==> src/rtl/lsu_align.sv <==
`default_nettype none
// ============================================================================
// lsu_align : load/store alignment unit in front of data_mem. Word-crossing
//             accesses are split over two cycles when LSU_MISALIGN_EN is
//             defined; otherwise they are suppressed and flagged.
// Revision  : 1.0
// ============================================================================

module lsu_align #(
  parameter int ADDR_WIDTH = 32,
  parameter int DATA_WIDTH = 32
) (
  input  logic                  clk,
  input  logic                  reset,
  input  logic                  mem_req,
  input  logic                  mem_we,
  input  logic [2:0]            funct3,
  input  logic [ADDR_WIDTH-1:0] addr,
  input  logic [DATA_WIDTH-1:0] wdata,
  output logic [DATA_WIDTH-1:0] rdata,
  output logic                  stall,
  output logic                  misalign_err,
  output logic                  dm_wr_en,
  output logic [2:0]            dm_funct3,
  output logic [ADDR_WIDTH-1:0] dm_addr,
  output logic [DATA_WIDTH-1:0] dm_wr_data,
  input  logic [DATA_WIDTH-1:0] dm_rd_data
);

  logic [1:0] off;
  logic       supported;
  logic       spanning;
  logic       pass_we;

  assign off = addr[1:0];

  always_comb begin
    case (funct3)
      3'b000, 3'b001, 3'b010, 3'b100, 3'b101: supported = 1'b1;
      default:                                supported = 1'b0;
    endcase
  end

  // A byte never spans; a half spans only from offset 3.
  assign spanning = mem_req & supported &
                    (((funct3[1:0] == 2'b10) & (off != 2'd0)) |
                     ((funct3[1:0] == 2'b01) & (off == 2'd3)));
  assign pass_we  = mem_req & mem_we & supported & ~reset;

`ifdef LSU_MISALIGN_EN
  typedef enum logic [0:0] {
    S_IDLE   = 1'b0,
    S_SECOND = 1'b1
  } state_t;

  state_t                state_q, state_d;
  logic [ADDR_WIDTH-1:0] sh_addr_q, sh_addr_d;
  logic [2:0]            sh_funct3_q, sh_funct3_d;
  logic                  sh_we_q, sh_we_d;
  logic [DATA_WIDTH-1:0] sh_wdata_q, sh_wdata_d;
  logic [DATA_WIDTH-1:0] lo_buf_q, lo_buf_d;
  logic [ADDR_WIDTH-3:0] sh_word_nxt;
  logic [1:0]            sh_off, lo_cnt, hi_cnt;
  logic [DATA_WIDTH-1:0] mask_lo, mask_hi, merged;
  logic                  first_half;

  assign first_half  = (state_q == S_IDLE) & spanning;
  assign sh_word_nxt = sh_addr_q[ADDR_WIDTH-1:2] + {{(ADDR_WIDTH-3){1'b0}}, 1'b1};
  assign sh_off      = sh_addr_q[1:0];
  assign lo_cnt      = 2'd0 - sh_off;  // bytes taken from the first word (4 - o)
  assign hi_cnt      = (sh_funct3_q[1:0] == 2'b10) ? sh_off : 2'd1;
  assign mask_lo     = {DATA_WIDTH{1'b1}} << {off, 3'b000};
  assign mask_hi     = ~({DATA_WIDTH{1'b1}} << {hi_cnt, 3'b000});
  assign merged      = lo_buf_q | (dm_rd_data << {lo_cnt, 3'b000});

  always_ff @(posedge clk or posedge reset) begin
    if (reset) begin
      state_q     <= S_IDLE;
      sh_addr_q   <= '0;
      sh_funct3_q <= '0;
      sh_we_q     <= 1'b0;
      sh_wdata_q  <= '0;
      lo_buf_q    <= '0;
    end else begin
      state_q     <= state_d;
      sh_addr_q   <= sh_addr_d;
      sh_funct3_q <= sh_funct3_d;
      sh_we_q     <= sh_we_d;
      sh_wdata_q  <= sh_wdata_d;
      lo_buf_q    <= lo_buf_d;
    end
  end

  // Address/control path; kept apart from the data path because dm_rd_data
  // is combinational from dm_addr.
  always_comb begin
    state_d     = state_q;
    sh_addr_d   = sh_addr_q;
    sh_funct3_d = sh_funct3_q;
    sh_we_d     = sh_we_q;
    sh_wdata_d  = sh_wdata_q;
    dm_addr     = addr;
    dm_funct3   = funct3;
    stall       = 1'b0;
    case (state_q)
      S_IDLE: begin
        if (spanning) begin
          state_d     = S_SECOND;
          sh_addr_d   = addr;
          sh_funct3_d = funct3;
          sh_we_d     = mem_we;
          sh_wdata_d  = wdata;
          stall       = ~reset;
          dm_addr     = {addr[ADDR_WIDTH-1:2], 2'b00};
          dm_funct3   = 3'b010;
        end
      end
      S_SECOND: begin
        state_d   = S_IDLE;
        dm_addr   = {sh_word_nxt, 2'b00};
        dm_funct3 = 3'b010;
      end
      default: state_d = S_IDLE;
    endcase
  end

  always_comb begin
    lo_buf_d   = lo_buf_q;
    dm_wr_data = wdata;
    dm_wr_en   = pass_we;
    rdata      = dm_rd_data;
    if (state_q == S_SECOND) begin
      dm_wr_en   = sh_we_q & ~reset;
      dm_wr_data = (dm_rd_data & ~mask_hi) |
                   ((sh_wdata_q >> {lo_cnt, 3'b000}) & mask_hi);
      if (sh_funct3_q[1:0] == 2'b01)
        rdata = {{16{merged[15] & ~sh_funct3_q[2]}}, merged[15:0]};
      else
        rdata = merged;
    end else if (first_half) begin
      dm_wr_en   = mem_we & ~reset;
      dm_wr_data = (dm_rd_data & ~mask_lo) | ((wdata << {off, 3'b000}) & mask_lo);
      if (!mem_we)
        lo_buf_d = dm_rd_data >> {off, 3'b000};
    end
  end

  assign misalign_err = 1'b0;

`else
  logic misalign_q, misalign_d;

  assign misalign_d = misalign_q | spanning;

  always_ff @(posedge clk or posedge reset) begin
    if (reset) misalign_q <= 1'b0;
    else       misalign_q <= misalign_d;
  end

  always_comb begin
    dm_addr    = addr;
    dm_funct3  = funct3;
    dm_wr_data = wdata;
    stall      = 1'b0;
    dm_wr_en   = pass_we & ~spanning;
    rdata      = spanning ? '0 : dm_rd_data;
  end

  assign misalign_err = misalign_q;
`endif

endmodule

`default_nettype wire

==> config.mk <==
export PLATFORM = asap7
export DESIGN_NAME = lsu_align
export DESIGN_NICKNAME = d
export VERILOG_FILES = /design/src/rtl/lsu_align.sv
export SDC_FILE = /design/constraint.sdc
export NUM_CORES = 1
export LEC_CHECK = 0
export ABC_CLOCK_PERIOD_IN_PS = 360
export BUFFER_PORTS_ARGS = -buffer_cell BUFx2_ASAP7_75t_R
export CAP_MARGIN = 20
export CORE_MARGIN = 3
export CORE_UTILIZATION = 27
export CORNER = TC
export CTS_BUF_LIST = BUFx4_ASAP7_75t_R BUFx8_ASAP7_75t_R
export CTS_CLUSTER_SIZE = 14
export DETAILED_ROUTE_END_ITERATION = 7
export PLACE_DENSITY = 0.95
export SLEW_MARGIN = 20
export SYNTH_ARGS = -nofsm -noshare
export SYNTH_HDL_FRONTEND = slang
export SYNTH_SLANG_ARGS = --single-unit
export TNS_END_PERCENT = 100
==> constraint.sdc <==
# times in ps, capacitances in fF
create_clock -name clk -period 360 [get_ports clk]
set_clock_uncertainty 10 [all_clocks]
set_input_delay 0 -clock clk [delete_from_list [all_inputs] [get_ports clk]]
set_output_delay 0 -clock clk [all_outputs]
set_load 5 [all_outputs]
; ---- After elaboration in Yosys (flattened, before gate mapping)
; Cells that the tools add are included.
[word_totals]
register_bits = 1
in_bits = 103
output_inout_bits = 102
elab_cells = 25
[op_classes]
n_eq_ne = 7
n_mux = 2
bitwise = 12
n_reduce_logical = 3
[op_table]
columns = cell, count
row1 = two-way mux 32 bit, 1
row2 = bitwise AND 1 bit, 8
row3 = == test 3 bit (second input constant), 2
row4 = OR reduction 5 bit, 1
row5 = == test 2 bit (second input constant), 2
row6 = == test 3 x 1 -> 1 bit (second input constant), 1
row7 = == test 3 x 2 -> 1 bit (second input constant), 1
row8 = logical NOT 3 bit, 1
row9 = == test 2 x 1 -> 1 bit (second input constant), 1
row10 = inverter 1 bit, 2
row11 = bitwise OR 1 bit, 2
row12 = nonzero test 2 bit, 1
row13 = two-way mux 1 bit, 1

; ---- Longest topological paths before layout
; Gate-level depths: netlist (run 1).
[logic_depth]
depth_word = 7
depth_mapped = 4
ltp_nobuf = 3

; ---- Worst setup path after synthesis (run 1)
; OpenSTA, ideal clock, no wires.
[synth_path]
kind = input -> register
start = in funct3[1]
end = reg misalign_q, in the netlist misalign_err
setup_ps = 25.9
arrival_time_ps = 109.0
required_ps = 324.1
path_slack_ps = 215.2
path_stages = 4
path_buffers = 1
cell_sequence = OAI21x1 -> OR4x2 -> BUFx6f -> NAND3x2
[synth_between]
elab_chain_cells = 6
elab_cells_between_ends = 15
classes_between = eq/ne: 6 / mux: 1 / bitwise: 6 / reduce/logical: 2
[synth_rtl]
columns = item, line_no
row1 = "start, declared", 17  ; input logic [2:0] funct3,
row2 = == test 3 x 1 -> 1 bit (tied with other cells), 38  ; case (funct3)
row3 = OR reduction 5 bit, 38
row4 = two-way mux 1 bit, 38
row5 = bitwise AND 1 bit, 45  ; assign spanning = mem_req & supported &
row6 = bitwise AND 1 bit *, 45
row7 = bitwise OR 1 bit *, 153  ; assign misalign_d = misalign_q | spanning;
row8 = net misalign_d, 151  ; logic misalign_q, misalign_d;
row9 = "end signal, assigned", 157  ; else misalign_q <= misalign_d;
row10 = "end, declared", 151
; Mark *: on every way through the listed nets, which the timed path passes. The rest lies on a longest branch.

; ---- Worst setup path after layout (run 1)
[layout_path]
start = in funct3[1]
end = out rdata[16]
[layout_between]
elab_chain_cells = 6
elab_cells_between_ends = 15
classes_between = eq/ne: 6 / mux: 2 / bitwise: 5 / reduce/logical: 2
[layout_rtl]
columns = item, line_no
row1 = == test 3 x 1 -> 1 bit (tied with other cells), 38
row2 = OR reduction 5 bit, 38
row3 = two-way mux 1 bit, 38
row4 = bitwise AND 1 bit, 45
row5 = bitwise AND 1 bit *, 45
row6 = two-way mux 32 bit *, 166  ; rdata = spanning ? '0 : dm_rd_data;
row7 = "end, declared", 20  ; output logic [DATA_WIDTH-1:0] rdata,
; Every way passes the cells marked *; elsewhere a longest branch is shown, timed or not.

==> qor.csv, run 1 <==
stage,metric,value,unit
synthesis,synthArstFlopShare,100.0,%
setup_path,crit_type,in2out,
final_layout,areaGrowthSynthToFinish,56.13,%
synthesis,yosysMostFrequentCell,BUFx2,
detailed_routing,drt-total-wl,910,um
grt,grt_pass1_vias,1537,
synthesis,synthDistinctLibCells,16,
timing,setup_viol,0,
pwr,p_sw,0.04778,mW
detailed_routing,route.detailed.drc,0,
detailed_routing,dr_wl_m3,250,um
synthesis,yosysWarnings,1,
grt,grt_overflow,0,
timing,setup_ws,143.7,ps
floorplanning,coreArea,37.21,um^2
final_layout,nets,296,
synthesis,synth_area_per_cell,0.08701,um^2
final_layout,drive_gt1_share,91.62,%
setup_path,cp_slowest_cell,OR4x2,
synthesis,ys_ff_latch,1,
setup_path,slowest_delay,94,ps
pwr,p_sw_share,59.82,%
final_layout,antenna_cells,0,
grt,grt_pass1_wl,1167,um
timing,period_needed,216.3,ps
synthesis,synthesis.nets,226,
floorplanning,die_h,12.30,um
synthesis,synthTopCellsByArea,"BUFx2, AND3x2, BUFx6f",
pwr,ir_drop,0.0009906,V
floorplanning,initial_core_util,28.76,%
placed_design,io_buffers,79,
detailed_routing,m4WireLength,277,um
placed_design,finalWeightedCongestion,0.5110,
placed_design,dp_hpwl,440.9,um
setup_path,cpMostUsedCell,BUFx2,
timing,timing.fmax,4623,MHz
final_layout,fin_area,16.71,um^2
timing,min_period_over_period,60.09,%
clock_tree,postCtsSetupBuffers,0,
pwr,p_per_area,4781,nW/um^2
synthesis,yosys-top-cells-count,"BUFx2, AND3x2, AND3x1, INVx1, BUFx6f",
timing,rsz0062_at_grt,false,
setup_path,path_cells,BUFx2 -> OAI21x1 -> OR4x2 -> AND3x2 -> BUFx2,
timing,final-max-slew-violation-count,0,
detailed_routing,wl_m2,154,um
pwr,internal-power,0.03209,mW
synthesis,synth_largest_area_cell,BUFx2,
floorplanning,fp.dieW,12.30,um
detailed_routing,via_count,1330,
synthesis,synth_area,10.70,um^2
placed_design,dp_slack,148.4,ps
detailed_routing,ant_nets,0,
grt,grt.total_usage,6.650,%
pwr,leakagePower,14.30,nW
pwr,power_frac_comb,96.4,%
run_status,status,completed,
setup_path,start_kind,input port,
synthesis,synth_ff_type,DFFASRHQNx1,
pwr,power.share.sequential,3.6,%
clock_tree,cts.clk_slew.worst_paths,0.2,ps
floorplanning,row_count,22,
timing,relSlewSlack,60.94,%
setup_path,critPathCaptureType,output pin,
timing,hold_viol_final,0,
setup_path,crit_required,350,ps
synthesis,synthCells,123,
synthesis,ys_seq_area_share,3.542,%
grt,grt_start_max_net_pins,34,
worst_hold_path,worstHoldPathType,in2async,
floorplanning,die-area,151.2,um^2
timing,setup_tns,0,ps
timing,worst_pin_slew,125.0,ps
detailed_routing,first_pass_iters,2,
job,drv_cap,0,
detailed_routing,drt_iter0_markers,37,
detailed_routing,vias_per_cell,5.660,
setup_path,path_max_fanout,33,
floorplanning,ios,205,
clock_tree,insertion_delay,0.06,ps
detailed_routing,routedWlPerCell,3.872,um
placed_design,placed_area,12.12,um^2
pwr,clkPwrFrac,0,%
final_layout,largest_reg_flops,1,
synthesis,synth_top_area_share,47.68,%
setup_path,cp.arrival,206,ps
## critical path, delay by kind of cell
family | cells | cell delay, ps
simple gates | 2 | 134
buf+inv | 2 | 50
compound gates | 1 | 15
## final cells by class
cell class                 count  area (um^2)
tie                            2      0.08748
timing repair buffer         142        10.35
multi-input combinational     42        4.432
fill                         195        20.50
tap                           44        1.283
sequential                     1       0.3791
inverter                       4       0.1750
## through the flow
| step | utilization [%] | cells | power, mW | hold slack, ps |
|---|---|---|---|---|
| CTS | 44.91 | 235 | 0.08074 | 7.851 |
| floorplan | - | 123 | 0.06065 | -26.56 |
| detailed placement | 32.56 | 172 | 0.04742 | -9.897 |
| finish | 44.91 | 235 | 0.07988 | 8.211 |
| global route | 44.91 | 235 | 0.08268 | 10.10 |
| global placement | 32.56 | 172 | 0.04718 | -9.897 |
## worst paths after layout
kind	start	cells after the start	slack, ps	to
setup reg to reg	misalign_err	1	239	misalign_err
max in group asynchronous	reset	3	319	misalign_err
setup / recovery	funct3[1]	5	144	rdata[16]
min in group clk	wdata[0]	1	14	dm_wr_data[0]
hold / removal	reset	3	8	misalign_err
hold reg to reg	misalign_err	1	51	misalign_err
## timing repair
| item | in CTS | in global routing |
|---|---|---|
| setup endpoints to repair | 0 | 0 |
| resized for setup | 0 | 0 |
| endpoints found under the hold margin | 63 | 0 |
| hold buffers | 63 | 0 |
## power groups by stage
stage / clock network, mW / registers (mW) / logic [mW]
finish: 0 / 0.00288 / 0.0770
global route: 0 / 0.00288 / 0.0798
CTS: 0 / 0.00288 / 0.0779
detailed placement: 0 / 0.00288 / 0.0445
global placement: 0 / 0.00288 / 0.0443
floorplan: 0 / 0.00288 / 0.0578
## logic make-up after synthesis
family / count (synthesis) / share of synthesized area (%)
buffers and inverters: 78 / 54.22
and+or+nand+nor: 40 / 39.24
AOI/OAI and AO/OA: 2 / 2.180
other: 2 / 0.8174
DFF: 1 / 3.542
## placed cells by master, fill, tap and decap left out, drive strengths merged, types with 2 or more instances in the layout
cell type and instances:
BUF 142, OR4 2, OAI21 2, AND3 33, INV 4
## metal layers
layer | track usage, % | part of all wire, %
M4 | 11.05 | 30
M3 | 8.641 | 27
M2 | 6.180 | 17
M7 | 0 | 0
M5 | 9.167 | 25
M6 | 0 | 0
Note: power is estimated with default switching activity, not from simulation.
==> run 2, diff against run 1 <==
Settings changed: ABC_CLOCK_PERIOD_IN_PS 360 to 210, CORE_UTILIZATION 27 to 25.
Clock period 360 ps to 210 ps, I/O delays scaled along.
==> qor.csv, run 2 (same netlist as run 1, synthesis figures left out) <==
stage,metric,value,unit,change
clock_tree,hold_buffers,63,,unchanged
final_layout,final_cell_mix,"BUFx2, AND3x2, INVx1, AND3x1, BUFx3",,"was BUFx2, AND3x2, INVx1, AND3x1"
pwr,leakagePower,15.26,nW,was 14.30 nW
final_layout,drive_gt1_share,91.79,%,was 91.62%
timing,setup_tns,0,ps,unchanged
pwr,p_sw,0.08184,mW,was 0.04778 mW
setup_path,reg2reg_from,misalign_err,,unchanged
detailed_routing,m4WireLength,287,um,was 277 um
floorplanning,fp.dieW,12.54,um,was 12.30 um
timing,hold_viol_final,0,,unchanged
detailed_routing,routedWlPerCell,3.697,um,was 3.872 um
setup_path,path_max_fanout,20,,was 33
timing,rsz0062_at_grt,false,,unchanged
floorplanning,ios,205,,unchanged
floorplanning,die-area,157.3,um^2,was 151.2 um^2
floorplanning,row_count,23,,was 22
floorplanning,die_h,12.54,um,was 12.30 um
pwr,internal-power,0.05566,mW,was 0.03209 mW
timing,timing.fmax,5374,MHz,
setup_path,setup.worst_path.start,addr[0],,was funct3[1]
setup_path,crit_type,in2out,,unchanged
setup_path,cpMostUsedCell,BUFx2,,unchanged
job,drv_cap,0,,unchanged
timing,relSlewSlack,81.90,%,was 60.94%
timing,setup_viol,0,,unchanged
pwr,power_frac_comb,96.4,%,about the same
pwr,p_per_area,8006,nW/um^2,was 4781 nW/um^2
timing,min_period_over_period,88.60,%,
detailed_routing,via_count,1395,,was 1330
setup_path,cp.buffers_inverters,3,,was 2
run_status,status,completed,,unchanged
detailed_routing,first_pass_iters,2,,unchanged
pwr,p_sw_share,59.51,%,was 59.82%
grt,grt_pass1_wl,1160,um,was 1167 um
grt,grt_start_max_net_pins,21,,was 34
detailed_routing,vias_per_cell,5.788,,was 5.660
setup_path,cp.arrival,176,ps,was 206 ps
detailed_routing,drt-total-wl,891,um,was 910 um
timing,hold_ws,8.039,ps,was 8.211 ps
setup_path,crit_required,200,ps,was 350 ps
final_layout,post-route-util,42.68,%,was 44.91%
setup_path,reg2reg_depth,1,,unchanged
placed_design,dp_slack,28.37,ps,was 148.4 ps
final_layout,nets,300,,was 296
detailed_routing,drt_iter0_markers,12,,was 37
clock_tree,insertion_delay,0.2,ps,was 0.06 ps
setup_path,crit_family,simple AND/OR/NAND/NOR gates,,unchanged
setup_path,slowest_delay,47,ps,was 94 ps
placed_design,finalWeightedCongestion,0.5166,,was 0.5110
detailed_routing,ant_nets,0,,unchanged
pwr,p_total,0.1375,mW,was 0.07988 mW
pwr,power.share.sequential,3.6,%,about the same
placed_design,dp_hpwl,436,um,was 440.9 um
final_layout,mostFrequentLayoutCell,BUFx2,,unchanged
floorplanning,coreArea,40.24,um^2,was 37.21 um^2
timing,period_needed,186.1,ps,
setup_path,path_cells,BUFx2 -> NAND2x1 -> OR4x2 -> BUFx3 -> AND3x2 -> BUFx2,,was BUFx2 -> OAI21x1 -> OR4x2 -> AND3x2 -> BUFx2
setup_path,cp_slowest_cell,OR4x2,,unchanged
final_layout,areaGrowthSynthToFinish,60.49,%,was 56.13%
clock_tree,postCtsSetupBuffers,0,,unchanged
grt,grt_overflow,0,,unchanged
worst_hold_path,worstHoldPathType,in2async,,unchanged
setup_path,path_depth,6,,was 5
setup_path,critPathCaptureType,output pin,,unchanged
timing,worst_pin_slew,57.92,ps,was 125.0 ps
clock_tree,cts_resized,0,,unchanged
final_layout,antenna_cells,0,,unchanged
pwr,ir_drop,0.001625,V,was 0.0009906 V
detailed_routing,wl_m2,186,um,was 154 um
detailed_routing,route.detailed.drc,0,,unchanged
floorplanning,initial_core_util,26.59,%,was 28.76%
timing,final-max-slew-violation-count,0,,unchanged
grt,grt.total_usage,6.274,%,was 6.650%
detailed_routing,dr_wl_m3,220,um,was 250 um
timing,setup_ws,23.93,ps,was 143.7 ps
placed_design,io_buffers,79,,unchanged
clock_tree,cts.clk_slew.worst_paths,0.5,ps,was 0.2 ps
grt,grt_pass1_vias,1483,,was 1537
final_layout,largest_reg_flops,1,,unchanged
pwr,clkPwrFrac,0,%,about the same
setup_path,start_kind,input port,,unchanged
-- run 2: cell types whose count changed in the layout (fill, tap and decap cells not counted) --
| cell | delta |
|---|---|
| BUFx3 | +3 |
| BUFx6f | +1 |
-- run 2: layout make-up --
| cell class | instances | area (um^2) |
|---|---|---|
| Inverter | 4 | 0.1750 |
| Tap cell | 46 | 1.341 |
| Tie cell | 2 | 0.08748 |
| Fill cell | 201 | 23.07 |
| Sequential cell | 1 | 0.3791 |
| Timing Repair Buffer | 146 | 10.76 |
| Multi-Input combinational cell | 42 | 4.432 |
-- run 2: power groups by stage --
stage / clock network (mW) / registers, mW / logic, mW
detailed placement: 0 / 0.00494 / 0.0771
finish: 0 / 0.00494 / 0.133
global placement: 0 / 0.00494 / 0.0767
global route: 0 / 0.00494 / 0.137
CTS: 0 / 0.00494 / 0.134
floorplan: 0 / 0.00494 / 0.0990
-- run 2: routing by layer --
| metal | vias to the layer above | GRT usage (%) | part of all wire (%) |
|---|---|---|---|
| M7 | - | 0 | 0 |
| M6 | 0 | 0 | 0 |
| M5 | 0 | 7.918 | 22 |
| M4 | 111 | 11.14 | 32 |
| M3 | 231 | 7.148 | 25 |
| M2 | 580 | 6.934 | 21 |
| M1 | 473 | - | - |
-- run 2: per-stage QoR --
stage	cell area [um^2]	cells
2_1_floorplan	10.70	123
5_1_grt	17.18	241
3_5_place_dp	12.58	178
6_report	17.18	241
3_3_place_gp	12.58	178
4_1_cts	17.18	241
-- run 2: path summary, 6_finish.rpt --
path | end | slack [ps]
setup reg to reg | misalign_err | 85
hold / removal | misalign_err | 8
hold reg to reg | misalign_err | 50
max in group asynchronous | misalign_err | 169
setup / recovery | rdata[23] | 24
min in group clk | dm_addr[19] | 14
==> run 3, diff against run 2 <==
Settings changed: CORE_ASPECT_RATIO from default to 0.6.
==> qor.csv, run 3 (same netlist as run 1, synthesis figures left out) <==
stage,metric,value,unit,change
run_status,status,completed,,unchanged
floorplanning,coreArea,38.42,um^2,was 40.24 um^2
floorplanning,fp.dieW,14.45,um,was 12.54 um
detailed_routing,first_pass_iters,2,,unchanged
setup_path,cp.arrival,180,ps,was 176 ps
final_layout,fin_area,16.77,um^2,was 17.18 um^2
detailed_routing,vias_per_cell,6.031,,was 5.788
setup_path,crit_required,200,ps,about the same
placed_design,io_buffers,79,,unchanged
floorplanning,ios,205,,unchanged
job,drv_cap,0,,unchanged
setup_path,start_kind,input port,,unchanged
final_layout,nets,300,,unchanged
detailed_routing,drt_iter0_markers,28,,was 12
detailed_routing,routed.top_layer,M5,,unchanged
final_layout,antenna_cells,0,,unchanged
floorplanning,die_h,11.07,um,was 12.54 um
placed_design,placed_area,12.17,um^2,was 12.58 um^2
timing,period_needed,190.0,ps,was 186.1 ps
clock_tree,postCtsSetupBuffers,0,,unchanged
detailed_routing,m4WireLength,201,um,was 287 um
detailed_routing,route.detailed.drc,0,,unchanged
pwr,ir_drop,0.001310,V,was 0.001625 V
setup_path,critPathCaptureType,output pin,,unchanged
grt,grt.total_usage,6.121,%,was 6.274%
timing,relSlewSlack,84.44,%,was 81.90%
grt,grt_overflow,0,,unchanged
clock_tree,cts.clk_slew.worst_paths,0.4,ps,was 0.5 ps
timing,min_period_over_period,90.48,%,was 88.60%
timing,rsz0062_at_grt,false,,unchanged
placed_design,finalWeightedCongestion,0.4794,,was 0.5166
final_layout,mostFrequentLayoutCell,BUFx2,,unchanged
pwr,p_per_area,8176,nW/um^2,was 8006 nW/um^2
final_layout,final_cell_mix,"BUFx2, AND3x2, INVx1, AND3x1, BUFx3",,unchanged
clock_tree,cts_resized,0,,unchanged
final_layout,largest_reg_flops,1,,unchanged
detailed_routing,wl_m2,129,um,was 186 um
floorplanning,die-area,159.9,um^2,was 157.3 um^2
grt,grt_start_max_net_pins,18,,was 21
timing,hold_viol_final,0,,unchanged
setup_path,path_max_fanout,17,,was 20
grt,grt_pass1_vias,1555,,was 1483
detailed_routing,routedWlPerCell,3.961,um,was 3.697 um
floorplanning,row_count,17,,was 23
timing,setup_tns,0,ps,unchanged
detailed_routing,drt-total-wl,907,um,was 891 um
setup_path,reg2reg_depth,1,,unchanged
grt,grt_pass1_wl,1133,um,was 1160 um
timing,worst_pin_slew,49.80,ps,was 57.92 ps
clock_tree,hold_buffers,63,,unchanged
final_layout,areaGrowthSynthToFinish,56.67,%,was 60.49%
detailed_routing,ant_nets,0,,unchanged
setup_path,crit_type,in2out,,unchanged
timing,setup_viol,0,,unchanged
pwr,leakagePower,15.07,nW,was 15.26 nW
detailed_routing,via_count,1381,,was 1395
floorplanning,initial_core_util,27.86,%,was 26.59%
final_layout,drive_gt1_share,91.79,%,unchanged
detailed_routing,dr_wl_m3,279,um,was 220 um
clock_tree,insertion_delay,0.1,ps,was 0.2 ps
placed_design,dp_hpwl,445.1,um,was 436 um
final_layout,fill_cells,209,,was 201
timing,timing.fmax,5263,MHz,was 5374 MHz
worst_hold_path,worstHoldPathType,in2async,,unchanged
timing,final-max-slew-violation-count,0,,unchanged
==> run 3: changes by cell type in the layout (fill, tap and decap cells not counted) <==
cell / delta
BUFx6f: -1
BUFx3: +1
==> run 3: area by class of cell <==
class	instances	area [um^2]	share of cell area, %
flip-flops and latches	1	0.3791	2.261
inverters	4	0.1750	1.043
well taps	34	0.9914	5.913
tie cells	2	0.08748	0.5217
repair buffers	146	10.70	63.83
multi-input cells	42	4.432	26.43
==> run 3: stage by stage <==
stage | hold WS (ps) | utilization, % | total power [mW] | cells | setup slack, ps
floorplan | -26.56 | - | 0.1040 | 123 | 65.18
global placement | -9.897 | 31.69 | 0.08140 | 166 | 24.59
detailed placement | -9.897 | 31.69 | 0.08181 | 166 | 21.87
CTS | 7.686 | 43.64 | 0.1390 | 229 | 21.35
global route | 9.880 | 43.64 | 0.1419 | 229 | 16.38
finish | 8.160 | 43.64 | 0.1371 | 229 | 20.00
==> run 3: report_power, final <==
group	internal (mW)	switching, mW
sequential	0.00494	0
clock	0	0
combinational	0.0506	0.0816
==> run 3: routing by layer <==
layer	up-vias	global-route usage, %
M1	473	-
M2	537	4.523
M3	213	8.535
M4	158	7.683
M5	0	11.63
M6	0	0
M7	-	0
==> run 3: critical path, stage by stage <==
cell and delay, ps:
BUFx2 22, OAI21x1 15, OR4x2 48, BUFx3 33, AND3x2 28, BUFx2 27
==> run 3: worst paths after layout <==
kind	slack, ps	startpoint	to
worst max-delay path	20	funct3[1]	rdata[18]
worst min-delay path	8	reset	misalign_err
worst max register to register	85	misalign_err	misalign_err
worst min register to register	51	misalign_err	misalign_err
max in group asynchronous	169	reset	misalign_err
min in group clk	14	wdata[29]	dm_wr_data[29]
